**src/rtl/alu_serial_seq_pkg.sv**
```systemverilog
// Shared definitions for the bit-serial ALU sequencer: FSM state encoding,
// operation-select constants and the op_sel-to-slice inversion mapping.
package alu_serial_seq_pkg;

    // FSM states
    localparam logic [1:0] ST_IDLE = 2'd0;
    localparam logic [1:0] ST_RUN  = 2'd1;
    localparam logic [1:0] ST_DONE = 2'd2;

    // Operation select; bit0 inverts A in the slice (s0), bit1 inverts B (s1)
    localparam logic [1:0] OP_ADD      = 2'b00;
    localparam logic [1:0] OP_SUB_B    = 2'b10;  // A - B with cin_init = 1
    localparam logic [1:0] OP_SUB_A    = 2'b01;  // B - A with cin_init = 1
    localparam logic [1:0] OP_INV_BOTH = 2'b11;

    // Returns {s1, s0} for the slice given a latched operation select.
    function automatic logic [1:0] op_to_slice_sel(input logic [1:0] op);
        logic [1:0] sel;
        case (op)
            OP_ADD:      sel = 2'b00;
            OP_SUB_B:    sel = 2'b10;
            OP_SUB_A:    sel = 2'b01;
            OP_INV_BOTH: sel = 2'b11;
            default:     sel = 2'b00;
        endcase
        return sel;
    endfunction

endpackage

```
**src/rtl/alu_serial_seq.sv**
```systemverilog
// Bit-serial ALU sequencer. Feeds one operand bit pair per cycle (LSB first)
// to an external 1-bit ALU slice, chains the slice carry between bits and
// assembles the returned bits into a WIDTH-bit result with carry and zero.
module alu_serial_seq
    import alu_serial_seq_pkg::*;
#(
    parameter int WIDTH = 8
) (
    input  logic             clk,
    input  logic             reset,
    input  logic             start,
    input  logic [WIDTH-1:0] op_a,
    input  logic [WIDTH-1:0] op_b,
    input  logic [1:0]       op_sel,
    input  logic             cin_init,
    output logic             ready,
    output logic             done,
    output logic [WIDTH-1:0] result,
    output logic             carry_out,
    output logic             zero,
    output logic             slice_a,
    output logic             slice_b,
    output logic             slice_c,
    output logic             slice_s0,
    output logic             slice_s1,
    input  logic             slice_out,
    input  logic             slice_carry
);

    localparam int              IDX_W    = $clog2(WIDTH) + 1;
    localparam logic [IDX_W-1:0] LAST_IDX = IDX_W'(WIDTH - 1);

    logic [1:0]       state;
    logic [IDX_W-1:0] idx;
    logic [WIDTH-1:0] a_sh;        // latched A, shifted right so bit[idx] sits at bit 0
    logic [WIDTH-1:0] b_sh;        // latched B, shifted the same way
    logic [WIDTH-1:0] stage;       // result bits collected during RUN, shifted in from the MSB
    logic [1:0]       sel_q;
    logic             cin_q;
    logic             carry_q;     // slice carry of the previous bit
    logic [WIDTH-1:0] next_result;

    assign ready       = (state != ST_RUN);
    assign done        = (state == ST_DONE);
    assign next_result = {slice_out, stage[WIDTH-1:1]};

    // Drive the slice only while a bit is being processed; hold it at 0 otherwise.
    always_comb begin
        // NOTE: every output gets a default before the branch so no latch is inferred.
        slice_a  = 1'b0;
        slice_b  = 1'b0;
        slice_c  = 1'b0;
        slice_s0 = 1'b0;
        slice_s1 = 1'b0;
        if (state == ST_RUN) begin
            slice_a              = a_sh[0];
            slice_b              = b_sh[0];
            slice_c              = (idx == '0) ? cin_q : carry_q;
            {slice_s1, slice_s0} = op_to_slice_sel(sel_q);
        end
    end

    // Sequencer: accept requests when idle/done, step one bit per cycle in RUN,
    // and publish result/carry/zero only on the transition into DONE.
    always_ff @(posedge clk) begin
        // NOTE: sequential state uses non-blocking assignments so every register
        // samples pre-edge values regardless of statement order.
        if (reset) begin
            // NOTE: the working registers are reset too, so partial work from an
            // interrupted operation can never leak into a later one.
            state     <= ST_IDLE;
            idx       <= '0;
            a_sh      <= '0;
            b_sh      <= '0;
            stage     <= '0;
            sel_q     <= 2'b00;
            cin_q     <= 1'b0;
            carry_q   <= 1'b0;
            result    <= '0;
            carry_out <= 1'b0;
            zero      <= 1'b1;
        end else begin
            case (state)
                ST_RUN: begin
                    a_sh    <= a_sh >> 1;
                    b_sh    <= b_sh >> 1;
                    stage   <= next_result;
                    carry_q <= slice_carry;
                    if (idx == LAST_IDX) begin
                        idx       <= '0;
                        state     <= ST_DONE;
                        result    <= next_result;
                        carry_out <= slice_carry;
                        zero      <= (next_result == '0);
                    end else begin
                        idx <= idx + 1'b1;
                    end
                end
                default: begin
                    // IDLE and DONE both accept a new request (no bubble after DONE)
                    if (start) begin
                        a_sh  <= op_a;
                        b_sh  <= op_b;
                        sel_q <= op_sel;
                        cin_q <= cin_init;
                        idx   <= '0;
                        state <= ST_RUN;
                    end else begin
                        state <= ST_IDLE;
                    end
                end
            endcase
        end
    end

endmodule
```
**config.mk**
```make
export PLATFORM = asap7
export DESIGN_NAME = alu_serial_seq
export DESIGN_NICKNAME = d
export VERILOG_FILES = /design/src/rtl/alu_serial_seq_pkg.sv /design/src/rtl/alu_serial_seq.sv
export SDC_FILE = /design/constraint.sdc
export NUM_CORES = 1
export LEC_CHECK = 0
export BUFFER_PORTS_ARGS = -buffer_cell BUFx2_ASAP7_75t_R
export CAP_MARGIN = 40
export CORE_MARGIN = 1
export CORE_UTILIZATION = 56
export CORNER = WC
export DETAILED_ROUTE_END_ITERATION = 7
export GPL_TIMING_DRIVEN = 0
export PLACE_DENSITY = 0.81
export SLEW_MARGIN = 0
export SYNTH_ARGS = -nofsm -noshare
export SYNTH_HDL_FRONTEND = slang
export SYNTH_SLANG_ARGS = --single-unit
```
**constraint.sdc**
```tcl
# times in ps, capacitances in fF
create_clock -name clk -period 475 [get_ports clk]
set_clock_uncertainty 20 [all_clocks]
set_input_delay 71.25 -clock clk [delete_from_list [all_inputs] [get_ports clk]]
set_output_delay 71.25 -clock clk [all_outputs]
set_load 5 [all_outputs]
```
After elaboration in Yosys (flattened, before gate mapping)
Cells that the tools add are included.
{"block": "op_classes", "addsub": 1, "eq_ne": 8, "muxes": 17, "bitwise": 1, "n_reduce_logical": 7}
{"cell": "7-bit two-way mux", "count": 4}
{"cell": "4-bit two-way mux", "count": 3}
{"cell": "8-bit zero test", "count": 1}
{"cell": "2-bit case mux with 4 select lines", "count": 1}
{"cell": "1-bit two-way mux", "count": 7}
{"cell": "2-bit equality test, second input constant", "count": 3}
{"cell": "4-bit by 1-bit adder with 4-bit output, second input constant", "count": 1}
{"cell": "2-bit by 1-bit equality test with 1-bit output, second input constant", "count": 2}
{"cell": "4-bit by 3-bit equality test with 1-bit output, second input constant", "count": 1}
{"cell": "4-bit zero test", "count": 1}
{"cell": "2-bit two-way mux", "count": 2}
{"cell": "2-bit by 1-bit != test with 1-bit output, second input constant", "count": 2}
{"cell": "2-bit AND reduction", "count": 2}
{"cell": "2-bit zero test", "count": 1}
{"cell": "2-bit nonzero test", "count": 1}
{"cell": "2-bit OR reduction", "count": 1}
{"cell": "1-bit NOT", "count": 1}
{"block": "totals", "regBits": 44, "in_bits": 24, "out_inout_bits": 17, "wordCells": 47}

Longest topological paths before layout
Gate-level depths: netlist of run 1.
{"block": "depth", "word_depth": 3, "depth_mapped": 7, "ltp_nobuf": 5}

Least setup slack after synthesis of run 1
No wires, ideal clock.
{"block": "synth_path", "kind": "flip-flop to output port", "from": "reg state[0]", "to": "out slice_c", "arrival_time_ps": 319.6, "required_time_ps": 383.8, "setup_slack_ps": 64.1, "path_stages_with_launch": 6, "n_path_buf": 2, "path_cell_list": "DFFHQNx1 INVx2 AND2x4 BUFx2 OA211x2 BUFx2"}
{"block": "synth_via", "elab_chain_cells": 2}
{"item": "from (decl)", "line_no": "alu_serial_seq.sv:33", "source": "logic [1:0] state;"}
{"item": "from (signal assigned)", "line_no": "alu_serial_seq.sv:71", "source": "state <= ST_IDLE;"}
{"item": "from (signal assigned)", "line_no": "alu_serial_seq.sv:91", "source": "state <= ST_DONE;"}
{"item": "from (signal assigned)", "line_no": "alu_serial_seq.sv:107", "source": "state <= ST_RUN;"}
{"item": "2-bit by 1-bit equality test with 1-bit output", "line_no": "alu_serial_seq.sv:55", "source": "if (state == ST_RUN) begin"}
{"item": "1-bit two-way mux", "line_no": "alu_serial_seq.sv:55"}
{"item": "to (decl)", "line_no": "alu_serial_seq.sv:23", "source": "output logic slice_c,"}
No other way between the ends.

Final worst setup path of run 1
{"block": "layout_path", "from": "reg state[0]", "to": "out slice_s0"}
{"block": "layout_via", "elab_chain_cells": 2}
{"item": "2-bit by 1-bit equality test with 1-bit output", "line_no": "alu_serial_seq.sv:55"}
{"item": "1-bit two-way mux", "line_no": "alu_serial_seq.sv:55"}
{"item": "to (decl)", "line_no": "alu_serial_seq.sv:24", "source": "output logic slice_s0,"}
No other way between the ends.

==> results of run 1 <==
## cell type report
class	instances	area share, %
multi-input cells	121	37.2
flip-flops and latches	43	35.3
repair buffers	48	10.0
plain buffers	34	8.32
well taps	52	4.26
inverters	22	2.79
clock buffers	7	1.93
clock inverters	1	0.205
## metrics by stage
stage,util (%),setup slack (ps)
3_3_place_gp,66.8,14.8
4_1_cts,70.1,1.17
6_report,70.0,32.6
2_1_floorplan,-,64.1
3_5_place_dp,66.8,12.8
5_1_grt,70.0,12.7
## state kept, by name, summed over array words and instances (netlist names)
signal	count
carry_out	1
idx	4
zero	1
carry_q	1
sel_q	2
state	2
result	8
a_sh	8
cin_q	1
b_sh	8
stage	7
## what timing repair did
item	4_1_cts	5_1_grt
setup buffers	8	1
hold endpoints to repair	6	0
setup endpoints to repair	6	6
resized for setup	7	0
hold buffers	1	0
## critical path: stages, from the launching register on
cell      delay (ps)
DFFHQNx1          97
INVx2             18
AND2x4            35
INVx2             43
NOR2x1            27
BUFx2             46
## cells in the mapped netlist
library cell	number	area share (%)
INVx2	2	0.39
OR5x1	1	0.39
AND2x2	3	0.88
BUFx6f	1	0.49
OA21x2	2	0.69
AOI21x1	1	0.39
NOR2x1	8	2.4
OR3x1	4	1.2
AO21x1	3	0.88
NAND2x1	33	9.7
BUFx5	1	0.39
OR2x2	3	0.88
AOI211x1	15	8.8
AND5x1	1	0.39
AND3x1	5	1.5
OAI21x1	1	0.39
AND4x2	1	0.39
BUFx2	24	5.9
AND2x4	1	0.49
OA211x2	36	14
DFFHQNx1	43	42
BUFx3	9	2.7
BUFx4f	1	0.39
INVx1	20	2.9
AND4x1	3	1.0
## logic make-up after synthesis
kind of cell           after synthesis  synth area share, %
buffers and inverters               58                 13.2
flip-flops                          43                 42.3
AO/OA/AOI/OAI                       58                 25.4
AND/OR/NAND/NOR                     63                 19.2
## routing by layer
metal / share of wire [%] / up-vias / wire (um)
M2: 41 / 1077 / 208
M5: 6.1 / 0 / 31
M7: 0 / - / 0
M3: 47 / 90 / 240
M1: - / 845 / -
M6: 0 / 0 / 0
M4: 5.9 / 34 / 30
## worst max path at each step
stage	depth (start not counted)	start	end	slack, ps
floorplan	5	state[0]	slice_c	64
global placement	6	state[0]	slice_c	15
detailed placement	6	state[0]	slice_c	13
CTS	6	state[0]	slice_a	1
global route	5	state[0]	slice_a	13
finish	5	state[0]	slice_s0	33
## power by group
| part | switching [W] | internal [W] | total (W) |
|---|---|---|---|
| clock network | 0.0000274 | 0.0000191 | 0.0000465 |
| logic | 0.0000135 | 0.0000147 | 0.0000285 |
| registers | 0.00000329 | 0.0000892 | 0.0000926 |
| total | 0.0000441 | 0.000123 | 0.000168 |
==> impl.org, run 1 <==
** Clock tree
- Clock transition time at the flip-flop clock pins of the worst setup and hold paths :: 62 ps
- Clock latency at the later pin of the worst-skew pair :: 82 ps
- TritonCTS built the clock tree.
- No sink is reached through more buffers than the 2 on the longest clock path.
- The tree built by TritonCTS fans out to 43 sinks.
- Clock tree synthesis inserted a total of 5 buffers.
- CTS built an H-tree with a depth of 2.
- In this run the clock root is driven by a BUFx2.

** Power and ir drop
- Total power divided by cell area :: 4710 mW/mm^2
- Total leakage power :: 442 nW
- The worst-case IR drop observed on VDD is 1660 uV.
- Post-route total power :: 0.000168 W

** Setup path
- The worst register-to-register path ends at result[7].
- Along the worst path, the maximum fanout reaches 12.
- The number of cells on the worst reg-to-reg path is 7.
- Crit path required time :: 384 ps
- In this run the critical register-to-register path is launched from idx[1].
- Worst Path Arrival :: 351 ps
- Register-to-register path setup slack :: 51 ps
- Startpoint kind of the worst setup timing path :: register
- Element type at the critical path end :: output port
- Critical path class :: reg2out

** Cells and area
- Relative area change from synthesis to final layout :: 19.9%
- Net count of the finished layout :: 299
- Sequential cell area :: 12.5 um^2
- The finished cells cover 35.6 um^2.
- In the layout the commonest cells are BUFx2 (73), DFFHQNx1 (43), OA211x2 (36).
- The multi-input combinational cells in the finished layout cover a total of 13.2 um^2.
- Leaving out fill and tap cells, the most frequent cell in the layout is BUFx2.
- Antenna diode instance count :: 0
- Once layout is complete, the cells apart from fillers number 328.
- The filler cells instantiated in the layout total 297.
- Ratio of cells with drive above 1 in the final layout :: 50.0%

** Routing
- WL final :: 510 um
- Once detail routing completed, the nets flagged for antenna violations numbered 0.
- Dividing the detail-routed wire length by the instance count gives 1.55 um.
- After detailed routing, the number of remaining DRC violations is 0.
- Number of design-rule violations left by the first detailed-router iteration :: 33
- Routed vias/inst :: 6.24
- For this block, the via count after detailed routing is 2,046.
- The first TritonRoute pass finished after 3 iterations.

** Global route
- M4 Use GR :: 2.12%
- Overall track demand over capacity in global routing :: 7.68%
- Global routing consumed, on the M2 layer, 17.2% of the routing resources.
- Number of global-route vias before repair :: 2,056
- Pin count of the biggest net entering global routing :: 14
- In this run the most used layer during global routing was M2.
- Global routing finished with a remaining overflow of 0.
- The first global-routing pass estimated 860 um of wire.
- M3 capacity usage during global routing :: 14.7%

** STA
- Share of the clock period used by the worst path :: 93.1%
- Hold timing on the final database bottoms out at a slack of 15.5 ps.
- Based on the critical path, the design can be clocked at up to 2260 MHz.
- Hold Fails Final Rpt :: 0
- In the final timing run, aggregate negative setup slack is 0 ps.
- Setup violations remaining at the end of the flow were counted as 0.
- The max-slew violation total from the final report is 0.
- Headroom to the max-slew limit came out at 70.5%.
- Post-layout minimum cycle time :: 442 ps
- Slew at the pin closest to its max-slew limit :: 94.5 ps
- Setup repair after global routing missed its margin :: false

** Placed design
- Placed Instance Area :: 34.0 um^2
- Detailed placement finished with a half-perimeter wire length of 372 um.
- Count of input and output buffers :: 38
- GPL Wtd Cong :: 0.509
- Once placement completed, the tool counted placed cells totaling 312.

** Min path
- Depth of the worst hold-timing path :: 3
- The tightest min-delay check is of the in2reg type.
- Source of the worst hold timing path :: op_a[7]
- The path with the worst hold slack has its endpoint at a_sh[7].

** Floorplanning
- Initial Utilization :: 58.4%
- Measured along the x axis, the die boundary spans 9.28 um.
- The floorplan step defined a core boundary enclosing 50.8 um^2.
- After floorplanning, the core was divided into 26 placement rows.
- In this run the count of I/O pins placed on the die edge is 41.
- The die covers 86.1 um^2.
- The floorplan step set the die height to 9.28 um.

** Status
- The flow ran to the end, and the final reports show no timing, DRC or antenna violations.

** Logic synthesis
- Synth Area per Inst :: 0.134 um^2
- The synthesized netlist occupies a cell area of 29.7 um^2.
- After synthesis the netlist holds a flip-flop and latch count of 43.
- The cell count after synthesis came out at 222.
- Count of cell types in the netlist :: 25
- Counting every net in the synthesized netlist gives 246.
- Sequential share of the synthesized area :: 42.3%
- For this run, the number of Yosys warnings is 1.

** Run
- The tool flagged a number of max-cap violations equal to 0.
(Power assumes the default switching activity.)
==> run 2: changes to the inputs <==
Clock period 475 ps to 480 ps, I/O delays scaled along.
==> impl.org, run 2 (synthesis results as in run 1) <==
** Clock tree
- Clock Path Buffers :: 2 (unchanged)
- The number of buffers created by CTS came to 5 (unchanged).
- Clock transition time at the flip-flop clock pins of the worst setup and hold paths :: 61 ps (-2 ps)
- Sinks on Clock Net :: 43 (unchanged)
- The total number of H-tree levels was 2 (unchanged).
- TritonCTS built the clock tree.
- In this run the clock root is driven by a BUFx2.
- The clock latency of the later-clocked register in the worst-skew pair is 82 ps (about the same).

** STA
- The max-slew headroom at the worst pin came to 70.4% (-0.11 points).
- Setup Viol. Count Final :: 0 (unchanged)
- Post-layout minimum cycle time :: 472 ps
- Share of the clock period used by the worst path :: 98.3%
- The max-slew violation total from the final report came to 0 (unchanged).
- Derived from the worst setup path, the maximum achievable clock frequency is 2120 MHz.
- Setup repair after global routing could not meet its margin everywhere.
- The pin slew with the least headroom to its limit was 94.9 ps (+0.344 ps).
- Final sum of negative setup slack :: 0 ps (unchanged)
- The number of hold violations in the final report came to 0 (unchanged).

** Setup path
- Worst Path Arrival :: 380 ps (+29 ps)
- STA classifies the critical path startpoint as a register.
- The biggest fanout along the worst timing path came to 5 (-7).
- The critical path is of the reg2out type.
- STA classifies the critical path endpoint as an output port.
- The endpoint required time on the critical path came to 388 ps (+4 ps).
- Register-to-register path setup slack :: 55 ps (+4 ps)

** Power and ir drop
- The switching power came to 0.0000437 W (-1.0%).
- The fraction of power consumed by sequential logic is 55.3% (about the same).
- Post-route total power :: 0.000166 W (-1.1%)
- The proportion of power drawn by combinational gates came to 16.9% (about the same).
- Internal power summed over all cells :: 0.000122 W (-1.1%)
- The power per cell area was 4680 mW/mm^2 (-0.69%).
- The leakage power summed over all cells came to 440 nW (-0.26%).
- Fraction of power spent switching nets :: 26.3% (about the same)
- Clock network power share :: 27.8% (about the same)
- Max rail drop VDD :: 1650 uV (-0.30%)

** Routing
- The number of design-rule violations left by the first detailed-router iteration came to 34 (+3.0%).
- The aggregate routed wire length came to 503 um (-1.4%).
- The post-detailed-route via-to-cell ratio is 6.25 (+0.22%).
- Vias after detailed routing :: 2,038 (-0.39%)
- # DRC :: 0 (unchanged)
- The remaining number of nets flagged by the antenna check after routing was 0 (unchanged).
- First-pass detailed-route iteration total :: 3 (unchanged)
- The routed length per placed instance came to 1.54 um (-0.77%).

** Cells and area
- Antenna diode instance count :: 0 (unchanged)
- Relative area change from synthesis to final layout :: 19.4%
- Area taken by multi-input logic gates :: 13.2 um^2 (unchanged)
- Most frequent standard cell in the layout excluding fill and tap cells :: BUFx2
- The proportion of layout cells with a drive suffix above 1 came to 49.6% (-0.36 points).
- Net count of the finished layout :: 297 (-0.67%)
- In the final layout, the registers with the most flip-flops are a_sh (8), b_sh (8), result (8).
- Sequential cell area :: 12.5 um^2 (unchanged)
- The number of filler instances in the final layout came to 298 (+0.34%).
- Commonest cells after routing, fill and taps aside :: BUFx2 (70), DFFHQNx1 (43), OA211x2 (36)

** Status
- Outcome :: completed

** Placed design
- The weighted congestion at the end of routability-driven global placement is 0.509 (unchanged).
- HPWL Detailed :: 372 um (unchanged)
- Count of input and output buffers :: 38 (unchanged)

** Floorplanning
- I/O pin count :: 41 (unchanged)
- Initial Utilization :: 58.4% (unchanged)
- The die area was 86.1 um^2 (unchanged).
- Height of the die :: 9.28 um (unchanged)
- The area of the core is 50.8 um^2 (unchanged).
- DIE WIDTH :: 9.28 um (unchanged)
- The number of placement rows came to 26 (unchanged).

** Run
- Number of max-cap violations :: 0 (unchanged)

** Global route
- Number of global-route vias before repair :: 2,047 (-0.44%)
- The remaining global-route overflow was 0 (unchanged).
- Pin count of the biggest net entering global routing :: 14 (unchanged)
- The global-route total usage across every layer came to 7.58% (-0.11 points).
- The global-route wire length before repair was 849 um (-1.3%).

** Min path
- The tightest min-delay check is of the in2reg type.
[run 2: worst paths after layout]
path	startpoint	to	cells after the start
worst max-delay path	idx[2]	slice_c	5
worst min-delay path	op_a[7]	a_sh[7]	3
worst max register to register	idx[1]	result[7]	7
worst min register to register	b_sh[6]	b_sh[5]	1
[run 2: per-stage QoR]
stage / area, um^2 / std cells / hold WS [ps] / setup slack (ps) / utilization, %
5_1_grt: 35.4 / 326 / 12.6 / -5.30 / 69.7
2_1_floorplan: 29.7 / 222 / 60.7 / 68.4 / -
3_5_place_dp: 34.0 / 312 / 63.1 / 17.0 / 66.8
4_1_cts: 35.4 / 327 / 14.8 / 0.208 / 69.7
6_report: 35.4 / 326 / 16.6 / 7.98 / 69.7
3_3_place_gp: 34.0 / 312 / 62.2 / 19.0 / 66.8
[run 2: repair_timing]
| item | 4_1_cts | 5_1_grt |
|---|---|---|
| gates resized for setup | 5 | 3 |
| hold buffers | 1 | 0 |
| cloned | 0 | 0 |
| setup buffers | 6 | 0 |
| endpoints found under the setup margin | 6 | 5 |
| endpoints found under the hold margin | 2 | 0 |
[run 2: final cells by class]
type | count | share of cell area, %
tap | 52 | 4.28
inverter | 22 | 2.80
clock buffer | 7 | 1.93
buffer | 35 | 8.60
sequential | 43 | 35.4
timing repair buffer | 45 | 9.47
multi-input combinational | 121 | 37.3
clock inverter | 1 | 0.206
[run 2: metal layers]
| metal | share of wire [%] | wire [um] | global-route usage, % | vias up |
|---|---|---|---|---|
| M7 | 0 | 0 | 0 | - |
| M6 | 0 | 0 | 0 | 0 |
| M5 | 6.2 | 31 | 3.50 | 0 |
| M4 | 5.2 | 26 | 2.08 | 34 |
| M3 | 48 | 239 | 14.5 | 86 |
| M2 | 41 | 206 | 16.9 | 1077 |
| M1 | - | - | - | 841 |
[run 2: power by group through the flow]
stage               combinational (W)  sequential [W]  clock [W]
floorplan                   0.0000210       0.0000951          0
global placement            0.0000261       0.0000955          0
detailed placement          0.0000263       0.0000955          0
CTS                         0.0000281       0.0000917  0.0000465
global route                0.0000295       0.0000920  0.0000490
finish                      0.0000281       0.0000917  0.0000461
[run 2: critical path: stages (launching register included)]
cell	delay, ps
DFFHQNx1	109
AND4x2	65
NAND2x1	14
OA211x2	53
BUFx3	30
BUFx6f	28
==> run 3: changes to the inputs <==
Settings changed: ABC_AREA from default to 1, CORE_MARGIN 1 to 1.2.
==> impl.org, run 3 <==
** Logic synthesis
- Top cells by area in the synthesized netlist :: DFFHQNx1 (40%), OA21x2 (11%), AOI21x1 (9.6%)
- The number of synthesized register bits came to 43 (unchanged).
- Most used standard cell by instance count after synthesis :: DFFHQNx1
- The commonest cells after synthesis are DFFHQNx1 (43), INVx1 (38), OA21x2 (34).
- Synth top area share :: 39.9% (-2.4 points)
- Cell taking the most area after synthesis :: DFFHQNx1
- The number of warnings reported in the yosys synthesis log is 1 (unchanged).
- Synth Area per Inst :: 0.125 um^2 (-6.7%)
- The post-synthesis instance area was 31.4 um^2 (+5.9%).
- Post-synthesis instance total :: 252 (+14%)
- The async set-or-reset flop fraction in the synthesized netlist was 0% (unchanged).
- The most used flip-flop cell after synthesis is DFFHQNx1.
- The count of unique library cells instantiated by Yosys was 23 (-8.0%).
- The post-synthesis net count was 276 (+12%).
- The sequential area share after synthesis was 39.9% (-2.4 points).

** STA
- Setup repair after global routing left no endpoint under its margin.
- Final sum of negative setup slack :: 0 ps (unchanged)
- Highest Clock Rate :: 2170 MHz (+2.5%)
- The final period utilization came to 95.9% (-2.4 points).
- Number of pins exceeding their max-slew limit in the final report :: 0 (unchanged)
- The post-route minimum period is 460 ps (-11.6 ps).
- Setup Viol. Count Final :: 0 (unchanged)
- The pin slew with the least headroom to its limit was 104 ps (+9.48 ps).
- The number of hold violations in the final report is 0 (unchanged).
- Worst max-slew margin expressed relative to the limit :: 67.4% (-3.0 points)
- The setup slack of the critical path after layout is 19.6 ps (+11.6 ps).

** Run
- Number of max-cap violations :: 0 (unchanged)

** Global route
- Most Used Layer, Global Route :: M2
- The maximum number of pins on one net before global-route repair is 14 (unchanged).
- Overflow left after global routing :: 0 (unchanged)
- The fraction of M2 tracks used by global routing came to 15.4% (-1.5 points).
- Number of global-route vias before repair :: 2,087 (+2.0%)
- M4 Use GR :: 2.34% (+0.27 points)
- Global-route wire length before repair :: 906 um (+6.7%)
- The global-route total usage across every layer is 7.04% (-0.54 points).
- M3 capacity usage during global routing :: 13.8% (-0.71 points)

** Power and ir drop
- The leakage power summed over all cells was 445 nW (+1.1%).
- The power per cell area is 4480 mW/mm^2 (-4.2%).
- Max rail drop VDD :: 1940 uV (+17%)

** Cells and area
- Ratio of cells with drive above 1 in the final layout :: 38.7% (-11 points)
- The number of filler instances in the final layout came to 317 (+6.4%).
- Antenna diode instance count :: 0 (unchanged)
- Relative area change from synthesis to final layout :: 18.8%
- The net total in the final layout was 333 (+12%).
- In the layout the commonest cells are BUFx2 (61), DFFHQNx1 (43), INVx1 (38).
- The largest registers in the layout are a_sh (8), b_sh (8), result (8).
- The library cell used most frequently in the layout, excluding fill and tap cells, is BUFx2.

** Clock tree
- CTS buffer count :: 5 (unchanged)
- The root buffer cell chosen for the clock tree is BUFx2.
- The sink count of the clock tree was 43 (unchanged).
- Clock Path Buffers :: 2 (unchanged)
- Clock transition time at the flip-flop clock pins of the worst setup and hold paths :: 63 ps (+2 ps)
- The clock latency of the later-clocked register in the worst-skew pair came to 82 ps (about the same).
- Clock tree from TritonCTS :: done
- The total number of H-tree levels was 2 (unchanged).

** Setup path
- Element type at the critical path end :: output port
- Count of cells along the worst register-to-register path :: 6 (-1)
- The critical path is of the reg2out type.
- The worst register-to-register path ends at b_sh[5].
- STA classifies the critical path startpoint as a register.
- Register-to-register path setup slack :: 97 ps (+42 ps)
- The biggest fanout along the worst timing path was 6 (+1).
- Worst Path Arrival :: 368 ps (-12 ps)
- The endpoint required time on the critical path came to 388 ps (about the same).
- The worst register-to-register path begins at state[1].

** Routing
- The remaining number of nets flagged by the antenna check after routing came to 0 (unchanged).
- WL final :: 546 um (+8.5%)
- Routed vias/inst :: 6.06 (-3.1%)
- # DRC :: 0 (unchanged)
- The overall via count from detail_route was 2,206 (+8.2%).
- The number of design-rule violations left by the first detailed-router iteration was 29 (-15%).
- Routed WL per cell :: 1.50 um (-2.8%)
- First-pass detailed-route iteration total :: 3 (unchanged)

** Floorplanning
- DIE WIDTH :: 9.89 um (+6.6%)
- The y dimension of the die is 9.89 um (+6.6%).
- The number of placement rows came to 27 (+3.8%).
- The top-level I/O count is 41 (unchanged).
- Initial Utilization :: 58.3% (-0.12 points)
- Overall die area :: 97.9 um^2 (+14%)
- The area of the core is 53.9 um^2 (+6.2%).

** Min path
- Path class of the lowest-slack min-delay path :: in2reg
- The worst hold path stage count is 4 (+1).
- WHS Endpoint :: a_sh[3]
- Source of the worst hold timing path :: op_a[3]

** Status
- The run finished with clean final reports.

** Placed design
- HPWL Detailed :: 401 um (+7.6%)
- The number of port buffers is 39 (+2.6%).
- Placement Setup Slack :: 51.5 ps (+34.4 ps)
- The weighted congestion at the end of routability-driven global placement was 0.555 (+9.0%).
## run 3: cell types whose count changed after synthesis, sizes merged, moves of 17 or more
| cell | change |
|---|---|
| INV | +18 |
| NAND2 | -17 |
| OR3 | +26 |
| BUF | -20 |
| AOI21 | +25 |
| OA211 | -35 |
| OA21 | +32 |
## run 3: area by class of cell
cell class / instances / area [um^2] / share of cell area (%)
multi-input combinational: 153 / 15.6 / 41.6
sequential: 43 / 12.5 / 33.6
timing repair buffer: 51 / 3.73 / 9.99
inverter: 40 / 1.79 / 4.80
tap: 54 / 1.57 / 4.22
buffer: 15 / 1.40 / 3.75
clock buffer: 7 / 0.685 / 1.83
clock inverter: 1 / 0.0729 / 0.195
## run 3: cells by family (layout without fill, tap and decap cells)
logic type | Yosys count | after routing | synth area share, %
AOI/OAI and AO/OA | 74 | 74 | 25.5
DFF | 43 | 43 | 39.9
and+or+nand+nor | 79 | 79 | 24.0
buffers and inverters | 56 | 114 | 10.6
## run 3: repair_timing
item,in CTS,in global routing
resized for setup,1,0
setup buffers,5,0
endpoints found under the setup margin,6,0
hold endpoints to repair,9,2
hold buffers,6,1
## run 3: through the flow
stage	hold WS (ps)	instances	utilization [%]	cell area, um^2	power [W]
2_1_floorplan	61.8	252	-	31.4	0.000118
3_3_place_gp	72.4	345	66.5	35.9	0.000123
3_5_place_dp	73.0	345	66.5	35.9	0.000124
4_1_cts	2.38	363	69.1	37.3	0.000168
5_1_grt	8.43	364	69.3	37.4	0.000172
6_report	13.8	364	69.3	37.4	0.000168
## run 3: routing by layer
metal	vias up	routed length, um	share of wire [%]
M1	929	-	-
M2	1158	226	41
M3	94	258	47
M4	25	34	6.2
M5	0	27	4.9
M6	0	0	0
M7	-	0	0
## run 3: worst max-delay path by stage
stage,end,start,slack (ps)
global placement,slice_c,state[0],51
global route,slice_c,idx[0],3
finish,slice_c,idx[0],20
detailed placement,slice_c,state[0],51
floorplan,slice_c,state[0],87
CTS,slice_c,idx[0],16
## run 3: report_power, final
| part | leakage [nW] | total (W) | internal [W] | switching, W |
|---|---|---|---|---|
| registers | 115 | 0.0000904 | 0.0000878 | 0.00000251 |
| clock network | 11.9 | 0.0000459 | 0.0000189 | 0.0000270 |
| logic | 318 | 0.0000312 | 0.0000153 | 0.0000156 |
## run 3: worst max-delay path, stage by stage, from the launching register on
cell	delay (ps)
DFFHQNx1	129
AND4x1	71
AO21x1	34
NOR2x1	16
BUFx3	37
